File: src/rtl/store_unit.sv
`default_nettype none
// ============================================================================
//  Module   : store_unit
//  Purpose  : Store-side memory write engine. Checks alignment of a store
//             request, packs the data into a big-endian 32-bit bus word with
//             byte enables, and runs one write transaction on the data bus
//             with a request/acknowledge handshake and a timeout.
//  Ports    :
//     clk, reset          core clock, synchronous active-high reset
//     storeStart          one-cycle request strobe (sampled in IDLE only)
//     storeSize           00 word, 01 half, 10 byte, 11 reserved
//     exceptionPending    drops a simultaneous request silently
//     calculatedAddress   byte address of the store
//     bRegister           store data
//     busAck, busError    slave response
//     busWriteReq         write request, held until response or timeout
//     busAddress          word-aligned address
//     busDataOut          lane-aligned write data
//     busByteEnable       bit 3 = lane [31:24] ... bit 0 = lane [7:0]
//     busy                transaction in flight
//     storeDone           one-cycle pulse on success
//     alignFault          one-cycle pulse on misaligned/reserved request
//     busFault            one-cycle pulse on bus error or timeout
//  Revision : 1.0  initial release
// ============================================================================
module store_unit #(
   parameter int TIMEOUT_CYCLES = 255
) (
   input  logic        clk,
   input  logic        reset,
   input  logic        storeStart,
   input  logic [1:0]  storeSize,
   input  logic        exceptionPending,
   input  logic [31:0] calculatedAddress,
   input  logic [31:0] bRegister,
   input  logic        busAck,
   input  logic        busError,
   output logic        busWriteReq,
   output logic [31:0] busAddress,
   output logic [31:0] busDataOut,
   output logic [3:0]  busByteEnable,
   output logic        busy,
   output logic        storeDone,
   output logic        alignFault,
   output logic        busFault
);

   localparam int TIMER_W = $clog2(TIMEOUT_CYCLES + 1);

   typedef enum logic [0:0] {
      ST_IDLE  = 1'b0,
      ST_WRITE = 1'b1
   } state_t;

   state_t             state;
   logic [TIMER_W-1:0] timer;

   logic               misaligned;
   logic [31:0]        pack_data;
   logic [3:0]         pack_be;

   // Alignment check and big-endian lane packing (offset 00 = lane [31:24]).
   always_comb begin
      misaligned = 1'b0;
      pack_data  = 32'h0;
      pack_be    = 4'b0000;
      case (storeSize)
         2'b00: begin
            misaligned = |calculatedAddress[1:0];
            pack_data  = bRegister;
            pack_be    = 4'b1111;
         end
         2'b01: begin
            misaligned = calculatedAddress[0];
            if (calculatedAddress[1]) begin
               pack_data = {16'h0, bRegister[15:0]};
               pack_be   = 4'b0011;
            end else begin
               pack_data = {bRegister[15:0], 16'h0};
               pack_be   = 4'b1100;
            end
         end
         2'b10: begin
            pack_be = 4'b1000 >> calculatedAddress[1:0];
            case (calculatedAddress[1:0])
               2'b00:   pack_data = {bRegister[7:0], 24'h0};
               2'b01:   pack_data = {8'h0, bRegister[7:0], 16'h0};
               2'b10:   pack_data = {16'h0, bRegister[7:0], 8'h0};
               default: pack_data = {24'h0, bRegister[7:0]};
            endcase
         end
         default: misaligned = 1'b1;
      endcase
   end

   always_ff @(posedge clk) begin
      if (reset) begin
         state         <= ST_IDLE;
         timer         <= '0;
         busWriteReq   <= 1'b0;
         busAddress    <= 32'h0;
         busDataOut    <= 32'h0;
         busByteEnable <= 4'b0000;
         busy          <= 1'b0;
         storeDone     <= 1'b0;
         alignFault    <= 1'b0;
         busFault      <= 1'b0;
      end else begin
         // Status outputs are single-cycle pulses.
         storeDone  <= 1'b0;
         alignFault <= 1'b0;
         busFault   <= 1'b0;
         case (state)
            ST_IDLE: begin
               if (storeStart && !exceptionPending) begin
                  if (misaligned) begin
                     alignFault <= 1'b1;
                  end else begin
                     busAddress    <= {calculatedAddress[31:2], 2'b00};
                     busDataOut    <= pack_data;
                     busByteEnable <= pack_be;
                     busWriteReq   <= 1'b1;
                     busy          <= 1'b1;
                     timer         <= '0;
                     state         <= ST_WRITE;
                  end
               end
            end
            ST_WRITE: begin
               // Error beats ack; any response beats the timeout.
               if (busError || busAck) begin
                  busWriteReq <= 1'b0;
                  busy        <= 1'b0;
                  storeDone   <= ~busError;
                  busFault    <= busError;
                  state       <= ST_IDLE;
               end else if (timer == TIMER_W'(TIMEOUT_CYCLES - 1)) begin
                  busWriteReq <= 1'b0;
                  busy        <= 1'b0;
                  busFault    <= 1'b1;
                  state       <= ST_IDLE;
               end else begin
                  timer <= timer + 1'b1;
               end
            end
            default: state <= ST_IDLE;
         endcase
      end
   end

endmodule
`default_nettype wire

File: config.mk
export PLATFORM = asap7
export DESIGN_NAME = store_unit
export DESIGN_NICKNAME = d
export VERILOG_FILES = /design/src/rtl/store_unit.sv
export SDC_FILE = /design/constraint.sdc
export NUM_CORES = 1
export LEC_CHECK = 0
export ABC_AREA = 0
export BUFFER_PORTS_ARGS = -buffer_cell BUFx2_ASAP7_75t_R
export CAP_MARGIN = 10
export CORE_MARGIN = 1
export CORE_UTILIZATION = 40
export CORNER = WC
export CTS_CLUSTER_SIZE = 30
export DETAILED_ROUTE_END_ITERATION = 8
export PLACE_DENSITY = 0.71
export SLEW_MARGIN = 20
export SYNTH_ARGS = -nofsm -noshare
export SYNTH_HDL_FRONTEND = slang
export SYNTH_SLANG_ARGS = --single-unit
File: constraint.sdc
# times in ps, capacitances in fF
create_clock -name clk -period 1183 [get_ports clk]
set_clock_uncertainty 5 [all_clocks]
set_input_delay 118.3 -clock clk [delete_from_list [all_inputs] [get_ports clk]]
set_output_delay 118.3 -clock clk [all_outputs]
set_load 10 [all_outputs]
# After elaboration in Yosys (flattened, before gate mapping)
# Index checks and enable logic that the tools add are counted.
dict set report classes {
  add_sub_neg 1
  n_eq_ne 10
  n_shift 1
  muxes 24
  n_bitwise 5
  reduce_logical 12
}
# op n
set op_table {}
lappend op_table {{$pmux 32 s3} 2}
lappend op_table {{$mux 32} 1}
lappend op_table {{$mux 8} 4}
lappend op_table {{$pmux 8 s2} 1}
lappend op_table {{$pmux 4 s3} 1}
lappend op_table {{$mux 1} 11}
lappend op_table {{$add 8x1->8 const B} 1}
lappend op_table {{$eq 8x8->1 const B} 1}
lappend op_table {{$ne 2x2->1 const B} 4}
lappend op_table {{$reduce_and 3->1} 2}
lappend op_table {{$reduce_or 3->1} 2}
lappend op_table {{$not 1->1} 5}
lappend op_table {{$eq 2x1->1 const B} 2}
lappend op_table {{$eq 2x2->1 const B} 2}
lappend op_table {{$logic_not 2->1} 2}
lappend op_table {{$mux 4} 1}
lappend op_table {{$pmux 1 s2} 2}
lappend op_table {{$reduce_and 4->1} 1}
lappend op_table {{$reduce_or 2->1} 2}
lappend op_table {{$shr 4x2->4 const A} 1}
lappend op_table {{$ne 3x1->1 const B} 1}
lappend op_table {{$pmux 1 s3} 1}
lappend op_table {{$logic_and 1x1->1} 1}
lappend op_table {{$logic_not 1->1} 1}
lappend op_table {{$logic_or 1x1->1} 1}
dict set report totals {
  reg_bits 79
  word_cells 62
}

# Longest topological paths before layout
# Gate-level depths: netlist of run 1.
dict set report depth {
  word_depth 5
  mapped_depth 8
  mapped_depth_nobuf 5
}

# Least setup slack after synthesis of run 1
# OpenSTA, ideal clock, no wires.
dict set report synth_path {
  path_kind {input-to-reg}
  from {in calculatedAddress[1]}
  to {reg busDataOut[6]}
  setup_ps 28.1
  arrival_time_ps 370.5
  required_time_ps 1149.9
  path_slack_ps 779.4
  cell_stages 8
  path_buffers 3
  path_cell_list {INVx2 > OA21x2 > OAI21x1 > BUFx6f > BUFx12f > BUFx4f > AO22x1 > AND2x2}
}
dict set report synth_between {
  elab_chain_cells 4
  elab_cells_between_ends 10
  classes_between {eq/ne (2); mux (4); bitwise (1); reduce/logical (3)}
}
# item line_no
set synth_rtl {}
lappend synth_rtl {{start, declared} 34} ;# input logic [31:0] calculatedAddress,
lappend synth_rtl {{parallel branches: the longest is 4 deep, another holds $pmux 32 s3} -}
lappend synth_rtl {{end signal, assigned} 120} ;# busDataOut <= pack_data;
lappend synth_rtl {{end, declared} 40} ;# output logic [31:0] busDataOut,
# Several ways; the timed one is not identified.
# A chain may end at the register's enable or synchronous reset.

# Worst setup path after layout of run 1
dict set report layout_path {
  from {reg state}
  to {reg busAddress[13]}
}
dict set report layout_between {
  elab_chain_cells 2
}
# item line_no
set layout_rtl {}
lappend layout_rtl {{start, declared} 55} ;# state_t state;
lappend layout_rtl {{start signal, assigned} 98} ;# state <= ST_IDLE;
lappend layout_rtl {{start signal, assigned} 125} ;# state <= ST_WRITE;
lappend layout_rtl {{start signal, assigned} 136} ;# state <= ST_IDLE;
lappend layout_rtl {{$not 1->1 (no source line)} -}
lappend layout_rtl {{$reduce_and 3->1 (no source line)} -}
lappend layout_rtl {{end signal, assigned} 119} ;# busAddress <= {calculatedAddress[31:2], 2'b00};
lappend layout_rtl {{end, declared} 39} ;# output logic [31:0] busAddress,
# Every way passes these cells.

==> summary.md, run 1 <==
| Metric | Value |
|---|---|
| Iter 0 DRT Violations | `112` |
| H-tree Lvls | `3` |
| Worst path depth | `6` |
| CTS Sinks | `79` |
| Maximum clock rate | `1991 MHz` |
| Final worst-path setup slack | `680.8 ps` |
| Crit path DAT | `586 ps` |
| Crit path capture type | `register` |
| Worst Setup EP | `busAddress[13]` |
| Count leader, synth | `INVx1` |
| Most common library cells after synthesis | `84 x INVx1, 79 x DFFHQNx1, 74 x BUFx2` |
| Share of cells above drive strength 1 | `53.96%` |
| Total gr overflow | `0` |
| Vias in the first global route | `4023` |
| Initial cell density of the core | `41.42%` |
| Wirelength, routed | `1260 um` |
| Post-Layout Cell Count | `629` |
| Top Ports | `145` |
| Final Util | `48.08%` |
| Row cnt | `43` |
| Yosys top cell area share | `40.33%` |
| Clk pwr share | `28.4%` |
| Worst path top cell family by delay | `buffers and inverters` |
| Net switching fraction of the power | `29.71%` |
| FF-to-FF setup slack | `681 ps` |
| Crit-path max FO | `22` |
| Synth area leader | `DFFHQNx1` |
| Max-cap violations | `0` |
| ANT cells | `0` |
| Die height | `13.95 um` |
| FF+latch count, synth | `79` |
| Leakage | `887.0 nW` |
| Clock Latency Late Sink | `92 ps` |
| PwrDens | `2039 nW/um^2` |
| Worst setup SP type | `register` |
| Via density | `6.725` |
| Critical path type | `register to register` |
| RSZ-0062 raised after global routing | `false` |
| Ys async rst share | `0%` |
| Die Span X | `13.95 um` |
| Post-DP HPWL | `948.2 um` |
| Library cells used by synthesis | `33` |
| CP Buf/Inv Count | `2` |
| Final Net Count | `610` |
| Remaining DRCs | `0` |
| Hold_buf cts | `0` |
| Mapped Avg Cell Area | `0.1236 um^2` |
| Clock transition at the registers of the reported paths | `35 ps` |
| Worst stage delay on the critical path | `122 ps` |
| CTS Root Cell | `BUFx4` |
| Placed Cells | `609` |
| Reg2Reg Depth | `6` |
| Internal power | `0.00009417 W` |
| Placement Setup Slack | `620.1 ps` |
| Pins Over Slew Limit | `0` |
| Status | `finished clean` |
| Buffers on Ports | `142` |
| GRT Resource Usage Total | `7.919%` |
| Largest net degree at the start of global routing | `52` |
| Vias | `4230` |
| Proportion of synthesized chip area in sequential cells | `40.33%` |
| Routed WL per cell | `2.003 um` |
| Largest cells by area after synthesis | `DFFHQNx1 40%, OA211x2 11%, BUFx2 9.4%, INVx1 6.4%, OR2x2 5.1%` |
| Final total negative setup slack | `0 ps` |
| Mapped Cells | `462` |
| Ys Warns | `1` |
| Die area | `194.6 um^2` |
| Cts bufs inserted | `9` |
| CP Launch Point | `state` |
| Maximum vdd drop | `0.6897 mV` |
| Setup bufs post-CTS | `0` |
| Reg-to-Reg Start | `state` |
| Slew Limit Headroom | `44.02%` |
| Core area | `137.9 um^2` |
| Tmin final | `502.2 ps` |
| Worst min path class | `primary input to register` |
| RR Endpoint | `busAddress[13]` |
| # fillers | `716` |
| ANT nets after route | `0` |
| Ys flop type | `DFFHQNx1` |
| Crit-path cells | `AND3x4 > OAI21x1 > BUFx3 > BUFx12 > OR2x2 > OA211x2` |
| Comb pwr share | `22.1%` |
| Switching power | `0.00004017 W` |
| Max clock buf depth | `2` |
| Footprint of the multi-input gates | `23.40 um^2` |
| CTS tree | `done` |
| Global-route wire length before repair | `1961 um` |
| Sequential cell area | `23.04 um^2` |
| Final setup fails | `0` |
| Slowest-stage cell, CP | `DFFHQNx1` |
| Area growth syn-to-layout | `16.08%` |
| Hold Path Depth | `2` |
| Drt pass-1 iters | `4` |
| Required @ worst endpoint | `1267 ps` |
| Actual slew at the worst max-slew pin | `179.1 ps` |
| Post_cts resized | `0` |
| Seq pwr share | `49.5%` |
| Final hold violation count | `0` |
| Post-Syn Area | `57.12 um^2` |
| GPL Wtd Cong | `0.5884` |
| Power Total | `0.0001352 W` |
| Final period util | `42.45%` |
-- routing by layer --
layer | wire, um | GRT usage (%) | vias to the layer above
M7 | 0 | 0 | -
M6 | 0 | 0 | 0
M5 | 50 | 2.386 | 0
M4 | 198 | 5.126 | 66
M3 | 554 | 14.42 | 364
M2 | 456 | 17.11 | 2153
M1 | - | - | 1647
-- flip-flops by register name, indices dropped and copies added (netlist names) --
signal,count
alignFault,1
busAddress,30
busByteEnable,4
busDataOut,32
busFault,1
busy,1
state,1
storeDone,1
timer,8
-- kinds of logic after synthesis --
| family | Yosys count | synth area share (%) |
|---|---|---|
| xor+xnor | 1 | 0.2808 |
| flops | 79 | 40.33 |
| simple gates | 94 | 15.47 |
| buf+inv | 172 | 18.63 |
| compound gates | 115 | 25.22 |
| other cells | 1 | 0.07657 |
-- cells in the final DEF (no fill, tap or decap), drive strengths merged --
cell / n
BUF: 164
INV: 88
DFFHQN: 79
OA211: 56
OR2: 33
AO221: 18
AND2: 15
NAND2: 15
AO22: 9
AO222: 8
OA21: 7
AO21: 7
AND3: 7
NOR2: 6
OR4: 6
OR3: 6
AOI22: 5
AOI21: 3
NOR3: 2
AND4: 2
TIELO: 2
OAI21: 1
AND5: 1
XNOR2: 1
NAND3: 1
AO32: 1
-- how the worst min path moves through the flow --
stage,startpoint,end
3_3_place_gp,timer[3],timer[3]
4_1_cts,busAck,storeDone
3_5_place_dp,timer[3],timer[3]
6_report,busAck,storeDone
2_1_floorplan,timer[3],timer[3]
5_1_grt,busAck,storeDone
-- stage by stage --
stage               hold WS [ps]  cell area (um^2)
floorplan                  76.92             57.17
global placement           81.31             63.35
detailed placement         82.83             63.85
CTS                        45.53             65.49
global route               41.90             66.31
finish                     48.92             66.31
-- layout make-up --
type	instances	share of cell area [%]
clock buffers	14	2.265
inverters	86	5.739
well taps	86	3.782
flip-flops and latches	79	34.74
tie cells	2	0.1319
clock inverters	2	0.2199
multi-input cells	210	35.29
repair buffers	150	17.83
-- power groups by stage --
stage	sequential, W	clock (W)	combinational, W
final	0.0000669	0.0000384	0.0000299
after global placement	0.0000694	0	0.0000290
after CTS	0.0000669	0.0000394	0.0000294
after floorplan	0.0000692	0	0.0000243
after detailed placement	0.0000694	0	0.0000293
after global routing	0.0000669	0.0000413	0.0000309
Power figures use the tool's default switching activity.
==> inputs of run 2 (changes only) <==
- PLACE_DENSITY: 0.71 -> 0.73
- clock period: 1183 -> 410 ps (I/O delays scaled with it)
==> run 2 against run 1 <==
Against the previous run:
- total power increased to 2.8 times the previous value
- maximum frequency is 29% higher
- die area unchanged
- utilization rose by 0.40 points
- sequential cell count stayed put
- largest power group unchanged
==> summary.md, run 2 (same netlist as run 1, synthesis figures left out) <==
| Metric | Value |
|---|---|
| Routed WL per cell | `1.942 um (was 2.003 um)` |
| Hold Path Depth | `3 (was 2)` |
| Max reg flops | `32 (unchanged)` |
| Status | `finished clean (unchanged)` |
| Drt pass-1 iters | `4 (unchanged)` |
| CTS Root Cell | `BUFx4 (unchanged)` |
| PwrDens | `5758 nW/um^2 (was 2039 nW/um^2)` |
| Iter 0 DRT Violations | `125 (was 112)` |
| Largest net degree at the start of global routing | `45 (was 52)` |
| Total gr overflow | `0 (unchanged)` |
| RSZ-0062 raised after global routing | `false (unchanged)` |
| Crit-path most repeated cell | `OR4x1` |
| GRT Resource Usage Total | `7.866% (was 7.919%)` |
| Post_cts resized | `0 (unchanged)` |
| Worst min path class | `primary input to register (unchanged)` |
| Final Net Count | `625 (was 610)` |
| GPL Wtd Cong | `0.5723 (was 0.5884)` |
| Crit-path cells | `OR4x1 > OR4x1 > OR4x1 > AOI21x1 > AO221x2 (was AND3x4 > OAI21x1 > BUFx3 > BUFx12 > OR2x2 > OA211x2)` |
| # fillers | `708 (was 716)` |
| Wirelength, routed | `1247 um (was 1260 um)` |
| Reg2Reg Depth | `5 (was 6)` |
| H-tree Lvls | `3 (unchanged)` |
| Worst setup SP type | `register (unchanged)` |
| Pins Over Slew Limit | `0 (unchanged)` |
| Share of cells above drive strength 1 | `55.04% (was 53.96%)` |
| Final period util | `95.16% (was 42.45%)` |
| Top Usage Layer GRT | `M2 (unchanged)` |
| GRT M3 Usage | `14.66% (was 14.42%)` |
| Leading registers by flop count | `busDataOut x32, busAddress x30, timer x8 (unchanged)` |
| Hold_buf cts | `5 (was 0)` |
| HP Start | `bRegister[4] (was busAck)` |
| Worst stage delay on the critical path | `102 ps (was 122 ps)` |
| Actual slew at the worst max-slew pin | `171.3 ps (was 179.1 ps)` |
| Core area | `137.9 um^2 (unchanged)` |
| Placed cell area | `64.66 um^2 (was 63.85 um^2)` |
| CTS tree | `done (unchanged)` |
| Slew Limit Headroom | `46.46% (was 44.02%)` |
| Crit-path max FO | `5 (was 22)` |
| Largest Register | `busDataOut (unchanged)` |
| Required @ worst endpoint | `477 ps (was 1267 ps)` |
| Clock transition at the registers of the reported paths | `34 ps (was 35 ps)` |
| Global-route wire length before repair | `1948 um (was 1961 um)` |
| Cts bufs inserted | `9 (unchanged)` |
| Max-cap violations | `0 (unchanged)` |
| Crit path DAT | `457 ps (was 586 ps)` |
| Final setup fails | `0 (unchanged)` |
| Most common cell after layout, fill and taps aside | `BUFx2 (unchanged)` |
| Maximum vdd drop | `1.807 mV (was 0.6897 mV)` |
| Crit path capture type | `register (unchanged)` |
| ANT nets after route | `0 (unchanged)` |
| Slowest-stage cell, CP | `DFFHQNx1 (unchanged)` |
| Die Span X | `13.95 um (unchanged)` |
| Area growth syn-to-layout | `17.05% (was 16.08%)` |
| Footprint of the multi-input gates | `23.40 um^2 (unchanged)` |
| RR Endpoint | `timer[7] (was busAddress[13])` |
| Sequential cell area | `23.04 um^2 (unchanged)` |
| Setup bufs post-CTS | `0 (unchanged)` |
| Post-DP HPWL | `961.9 um (was 948.2 um)` |
| Final total negative setup slack | `0 ps (unchanged)` |
| CTS Sinks | `79 (unchanged)` |
| Via density | `6.589 (was 6.725)` |
| Clock Latency Late Sink | `92 ps (about the same)` |
| Remaining DRCs | `0 (unchanged)` |
| Initial cell density of the core | `41.42% (unchanged)` |
| Final hold violation count | `0 (unchanged)` |
| Vias in the first global route | `4044 (was 4023)` |
| Reg-to-Reg Start | `timer[1] (was state)` |
| Maximum clock rate | `2563 MHz (was 1991 MHz)` |
| Vias | `4230 (unchanged)` |
| Buffers on Ports | `142 (unchanged)` |
| Final instance area | `66.86 um^2 (was 66.31 um^2)` |
| Worst hold endpoint | `busDataOut[4] (was storeDone)` |
| ANT cells | `0 (unchanged)` |
| Critical path type | `register to register (unchanged)` |
| Top Ports | `145 (unchanged)` |
| Commonest non-fill, non-tap cells in the layout | `161 x BUFx2, 83 x INVx1, 79 x DFFHQNx1, 56 x OA211x2, 33 x OR2x2 (was 145 x BUFx2, 83 x INVx1, 79 x DFFHQNx1, 56 x OA211x2, 33 x OR2x2)` |
| Die height | `13.95 um (unchanged)` |
| Tmin final | `390.2 ps (was 502.2 ps)` |
| Die area | `194.6 um^2 (unchanged)` |
| Row cnt | `43 (unchanged)` |
| Leakage | `890.7 nW (was 887.0 nW)` |
| M4 Use GR | `4.676% (was 5.126%)` |
| Max clock buf depth | `2 (unchanged)` |
| FF-to-FF setup slack | `20 ps (was 681 ps)` |
| Grt M2 use | `16.66% (was 17.11%)` |
[run 2: changes by cell type in the layout (fill, tap and decap cells not counted)]
cell | previous run | this run
BUFx2 | 145 | 161
BUFx6f | 0 | 6
BUFx10 | 5 | 2
BUFx4f | 2 | 0
INVx3 | 2 | 0
BUFx12 | 1 | 0
BUFx12f | 1 | 0
[run 2: per-stage QoR]
step	hold slack, ps	cells	total power, W	util (%)	setup WS, ps
after detailed placement	75.62	619	0.0002839	46.88	23.55
after floorplan	39.87	463	0.0002682	-	9.831
after CTS	0.6411	638	0.0003871	48.27	21.93
final	7.869	642	0.0003850	48.48	19.84
after global routing	0.3620	642	0.0003968	48.48	13.29
after global placement	74.84	619	0.0002834	46.88	31.10
[run 2: final cells by class]
type	instances	share of cell area, %
sequential	79	34.45
inverter	86	5.691
multi-input combinational	210	35.00
clock buffer	14	2.311
tie	2	0.1308
timing repair buffer	165	18.67
tap	86	3.751
[run 2: how the worst max path moves through the flow]
stage | start | to | depth (start not counted)
after global placement | timer[2] | timer[7] | 5
after global routing | timer[1] | timer[7] | 5
after floorplan | timer[6] | timer[1] | 7
final | timer[1] | timer[7] | 5
after CTS | timer[1] | timer[7] | 5
after detailed placement | timer[2] | timer[7] | 5
[run 2: worst max-delay path: cells and delay by family, from the launching register on]
family / cells / cell delay (ps)
AND/OR/NAND/NOR: 3 / 206
flip-flops: 1 / 102
AO/OA/AOI/OAI: 2 / 57
[run 2: per-layer routing]
layer,vias to the layer above,wire length (um),part of all wire (%)
M6,0,0,0
M1,1675,-,-
M2,2122,450,36
M4,83,179,14
M7,-,0,0
M5,0,55,4.4
M3,350,560,45
[run 2: power by group]
group	leakage (nW)	switching, W	internal (W)
clock	26.2	0.0000548	0.0000523
combinational	659	0.0000537	0.0000309
sequential	206	0.00000245	0.000190
total	891	0.000111	0.000273
==> inputs of run 3 (changes only) <==
- PLACE_DENSITY: 0.73 -> 0.68
==> run 3 against run 2 <==
Against the previous run:
- combinational power hardly changed
- global-route usage shrank 0.21 points
- largest cell class unchanged
- via count grew 0.26%
- sequential power barely moved
- sequential cell count stayed put
- highest routed layer unchanged
- utilization increased by 1.1 points
==> summary.md, run 3 (same netlist as run 1, synthesis figures left out) <==
| Metric | Value |
|---|---|
| Drt pass-1 iters | `4 (unchanged)` |
| M3 wire length | `526 um (was 560 um)` |
| Area growth syn-to-layout | `19.68% (was 17.05%)` |
| ANT cells | `0 (unchanged)` |
| Required @ worst endpoint | `478 ps (was 477 ps)` |
| Vias | `4241 (was 4230)` |
| Slew Limit Headroom | `43.29% (was 46.46%)` |
| Cts bufs inserted | `9 (unchanged)` |
| Share of cells above drive strength 1 | `55.67% (was 55.04%)` |
| Worst min path class | `primary input to register (unchanged)` |
| HP Start | `bRegister[4] (unchanged)` |
| Reg-to-Reg Start | `timer[2] (was timer[1])` |
| H-tree Lvls | `3 (unchanged)` |
| Vias in the first global route | `3932 (was 4044)` |
| Post-Layout Cell Count | `650 (was 642)` |
| Post-DP HPWL | `931.4 um (was 961.9 um)` |
| Leading registers by flop count | `busDataOut x32, busAddress x30, timer x8 (unchanged)` |
| Pins Over Slew Limit | `0 (unchanged)` |
| Initial cell density of the core | `41.42% (unchanged)` |
| Maximum vdd drop | `2.783 mV (was 1.807 mV)` |
| Wirelength, routed | `1224 um (was 1247 um)` |
| Total gr overflow | `0 (unchanged)` |
| Comb pwr share | `19.5% (was 22.1%)` |
| Commonest non-fill, non-tap cells in the layout | `163 x BUFx2, 83 x INVx1, 79 x DFFHQNx1, 56 x OA211x2, 33 x OR2x2 (was 161 x BUFx2, 83 x INVx1, 79 x DFFHQNx1, 56 x OA211x2, 33 x OR2x2)` |
| PwrDens | `6411 nW/um^2 (was 5758 nW/um^2)` |
| Largest Register | `busDataOut (unchanged)` |
| Switching power | `0.0001216 W (was 0.0001110 W)` |
| Final Net Count | `631 (was 625)` |
| Clock transition at the registers of the reported paths | `39 ps (was 34 ps)` |
| Clock Latency Late Sink | `93 ps (was 92 ps)` |
| Seq pwr share | `43.8% (was 50.0%)` |
| Final worst-path setup slack | `20.65 ps (was 19.84 ps)` |
| Slowest-stage cell, CP | `DFFHQNx1 (unchanged)` |
| Core area | `137.9 um^2 (unchanged)` |
| Largest net degree at the start of global routing | `36 (was 45)` |
| Placed Cells | `621 (was 619)` |
| Max clock buf depth | `2 (unchanged)` |
| Remaining DRCs | `0 (unchanged)` |
| Global-route wire length before repair | `1905 um (was 1948 um)` |
| ANT nets after route | `0 (unchanged)` |
| Critical path type | `register to register (unchanged)` |
| Status | `finished clean (unchanged)` |
| Final hold violation count | `0 (unchanged)` |
| GRT Resource Usage Total | `7.652% (was 7.866%)` |
| Clk pwr share | `36.6% (was 27.8%)` |
| Row cnt | `43 (unchanged)` |
| Routed WL per cell | `1.883 um (was 1.942 um)` |
| Max reg flops | `32 (unchanged)` |
| Most common cell after layout, fill and taps aside | `BUFx2 (unchanged)` |
| CTS tree | `done (unchanged)` |
| Highest routed layer | `M5 (unchanged)` |
| Crit-path most repeated cell | `OR4x1 (unchanged)` |
| Die area | `194.6 um^2 (unchanged)` |
| Final setup fails | `0 (unchanged)` |
| GPL Wtd Cong | `0.5660 (was 0.5723)` |
| Placement Setup Slack | `26.22 ps (was 23.55 ps)` |
| Die Span X | `13.95 um (unchanged)` |
| RSZ-0062 raised after global routing | `false (unchanged)` |
| CTS Root Cell | `BUFx4 (unchanged)` |
| Post_cts resized | `0 (unchanged)` |
| Crit-path cells | `OR4x1 > OR4x1 > OR4x1 > AOI21x1 > AO221x2 (unchanged)` |
| M4 WL | `162 um (was 179 um)` |
| Final period util | `94.96% (was 95.16%)` |
| Crit path DAT | `458 ps (was 457 ps)` |
| Worst setup SP type | `register (unchanged)` |
| Top Ports | `145 (unchanged)` |
| Final Hold Slack | `6.267 ps (was 7.869 ps)` |
| Leakage | `921.3 nW (was 890.7 nW)` |
| CP Launch Point | `timer[2] (was timer[1])` |
| Actual slew at the worst max-slew pin | `181.5 ps (was 171.3 ps)` |
| Die height | `13.95 um (unchanged)` |
| Internal power | `0.0003158 W (was 0.0002731 W)` |
| Tmin final | `389.3 ps (was 390.2 ps)` |
| Crit path capture type | `register (unchanged)` |
| Final instance area | `68.37 um^2 (was 66.86 um^2)` |
| Final total negative setup slack | `0 ps (unchanged)` |
| Via density | `6.525 (was 6.589)` |
| Buffers on Ports | `142 (unchanged)` |
| Maximum clock rate | `2568 MHz (was 2563 MHz)` |
| Crit-path max FO | `4 (was 5)` |
| Max-cap violations | `0 (unchanged)` |
| Worst stage delay on the critical path | `103 ps (was 102 ps)` |
| WL M2 | `471 um (was 450 um)` |
| Net switching fraction of the power | `27.74% (was 28.82%)` |
| CTS Sinks | `79 (unchanged)` |
| Iter 0 DRT Violations | `159 (was 125)` |
| Placed cell area | `64.79 um^2 (was 64.66 um^2)` |
run 3: changes by cell type in the layout (fill, tap and decap cells not counted):
cell | previous run | this run
INVx5 | 0 | 2
INVx3 | 0 | 1
BUFx10 | 2 | 0
BUFx6f | 6 | 4
BUFx2 | 161 | 163
BUFx4f | 0 | 1
BUFx24 | 0 | 3
BUFx5 | 0 | 3
run 3: final cells by class:
cell class / count / area, um^2
fillers: 711 / 69.56
multi-input cells: 210 / 23.40
flip-flops and latches: 79 / 23.04
repair buffers: 171 / 12.90
inverters: 86 / 3.805
well taps: 86 / 2.508
clock buffers: 13 / 2.347
clock inverters: 3 / 0.2770
tie cells: 2 / 0.08748
run 3: timing repair:
| action | 4_1_cts | 5_1_grt |
|---|---|---|
| setup buffers | 0 | 0 |
| endpoints found under the hold margin | 6 | 4 |
| hold buffers | 9 | 4 |
run 3: worst max-delay path, delay by kind of cell (launching register included):
family             cells  cell delay (ps)
AOI/OAI and AO/OA      2               54
and+or+nand+nor        3              206
DFF                    1              103
run 3: power by group through the flow:
stage	Combinational (W)	Sequential, W	Clock, W
5_1_grt	0.0000885	0.000192	0.000169
3_3_place_gp	0.0000839	0.000200	0
6_report	0.0000855	0.000192	0.000161
2_1_floorplan	0.0000690	0.000199	0
3_5_place_dp	0.0000840	0.000200	0
4_1_cts	0.0000853	0.000192	0.000164
run 3: through the flow:
stage	total power [W]	util, %
floorplan	0.0002682	-
finish	0.0004383	49.57
detailed placement	0.0002837	46.98
CTS	0.0004414	49.36
global route	0.0004503	49.57
global placement	0.0002835	46.98
run 3: final timing paths:
path	slack [ps]	to	cells past startpoint
worst max-delay path	21	timer[7]	5
worst min-delay path	6	busDataOut[4]	3
worst max register to register	21	timer[7]	5
worst min register to register	83	timer[3]	1
run 3: layer usage:
metal  GRT usage [%]  vias to the layer above
M6                 0                        0
M2             16.94                     2160
M1                 -                     1689
M3             13.42                      321
M4             3.880                       71
M5             3.663                        0
M7                 0                        -
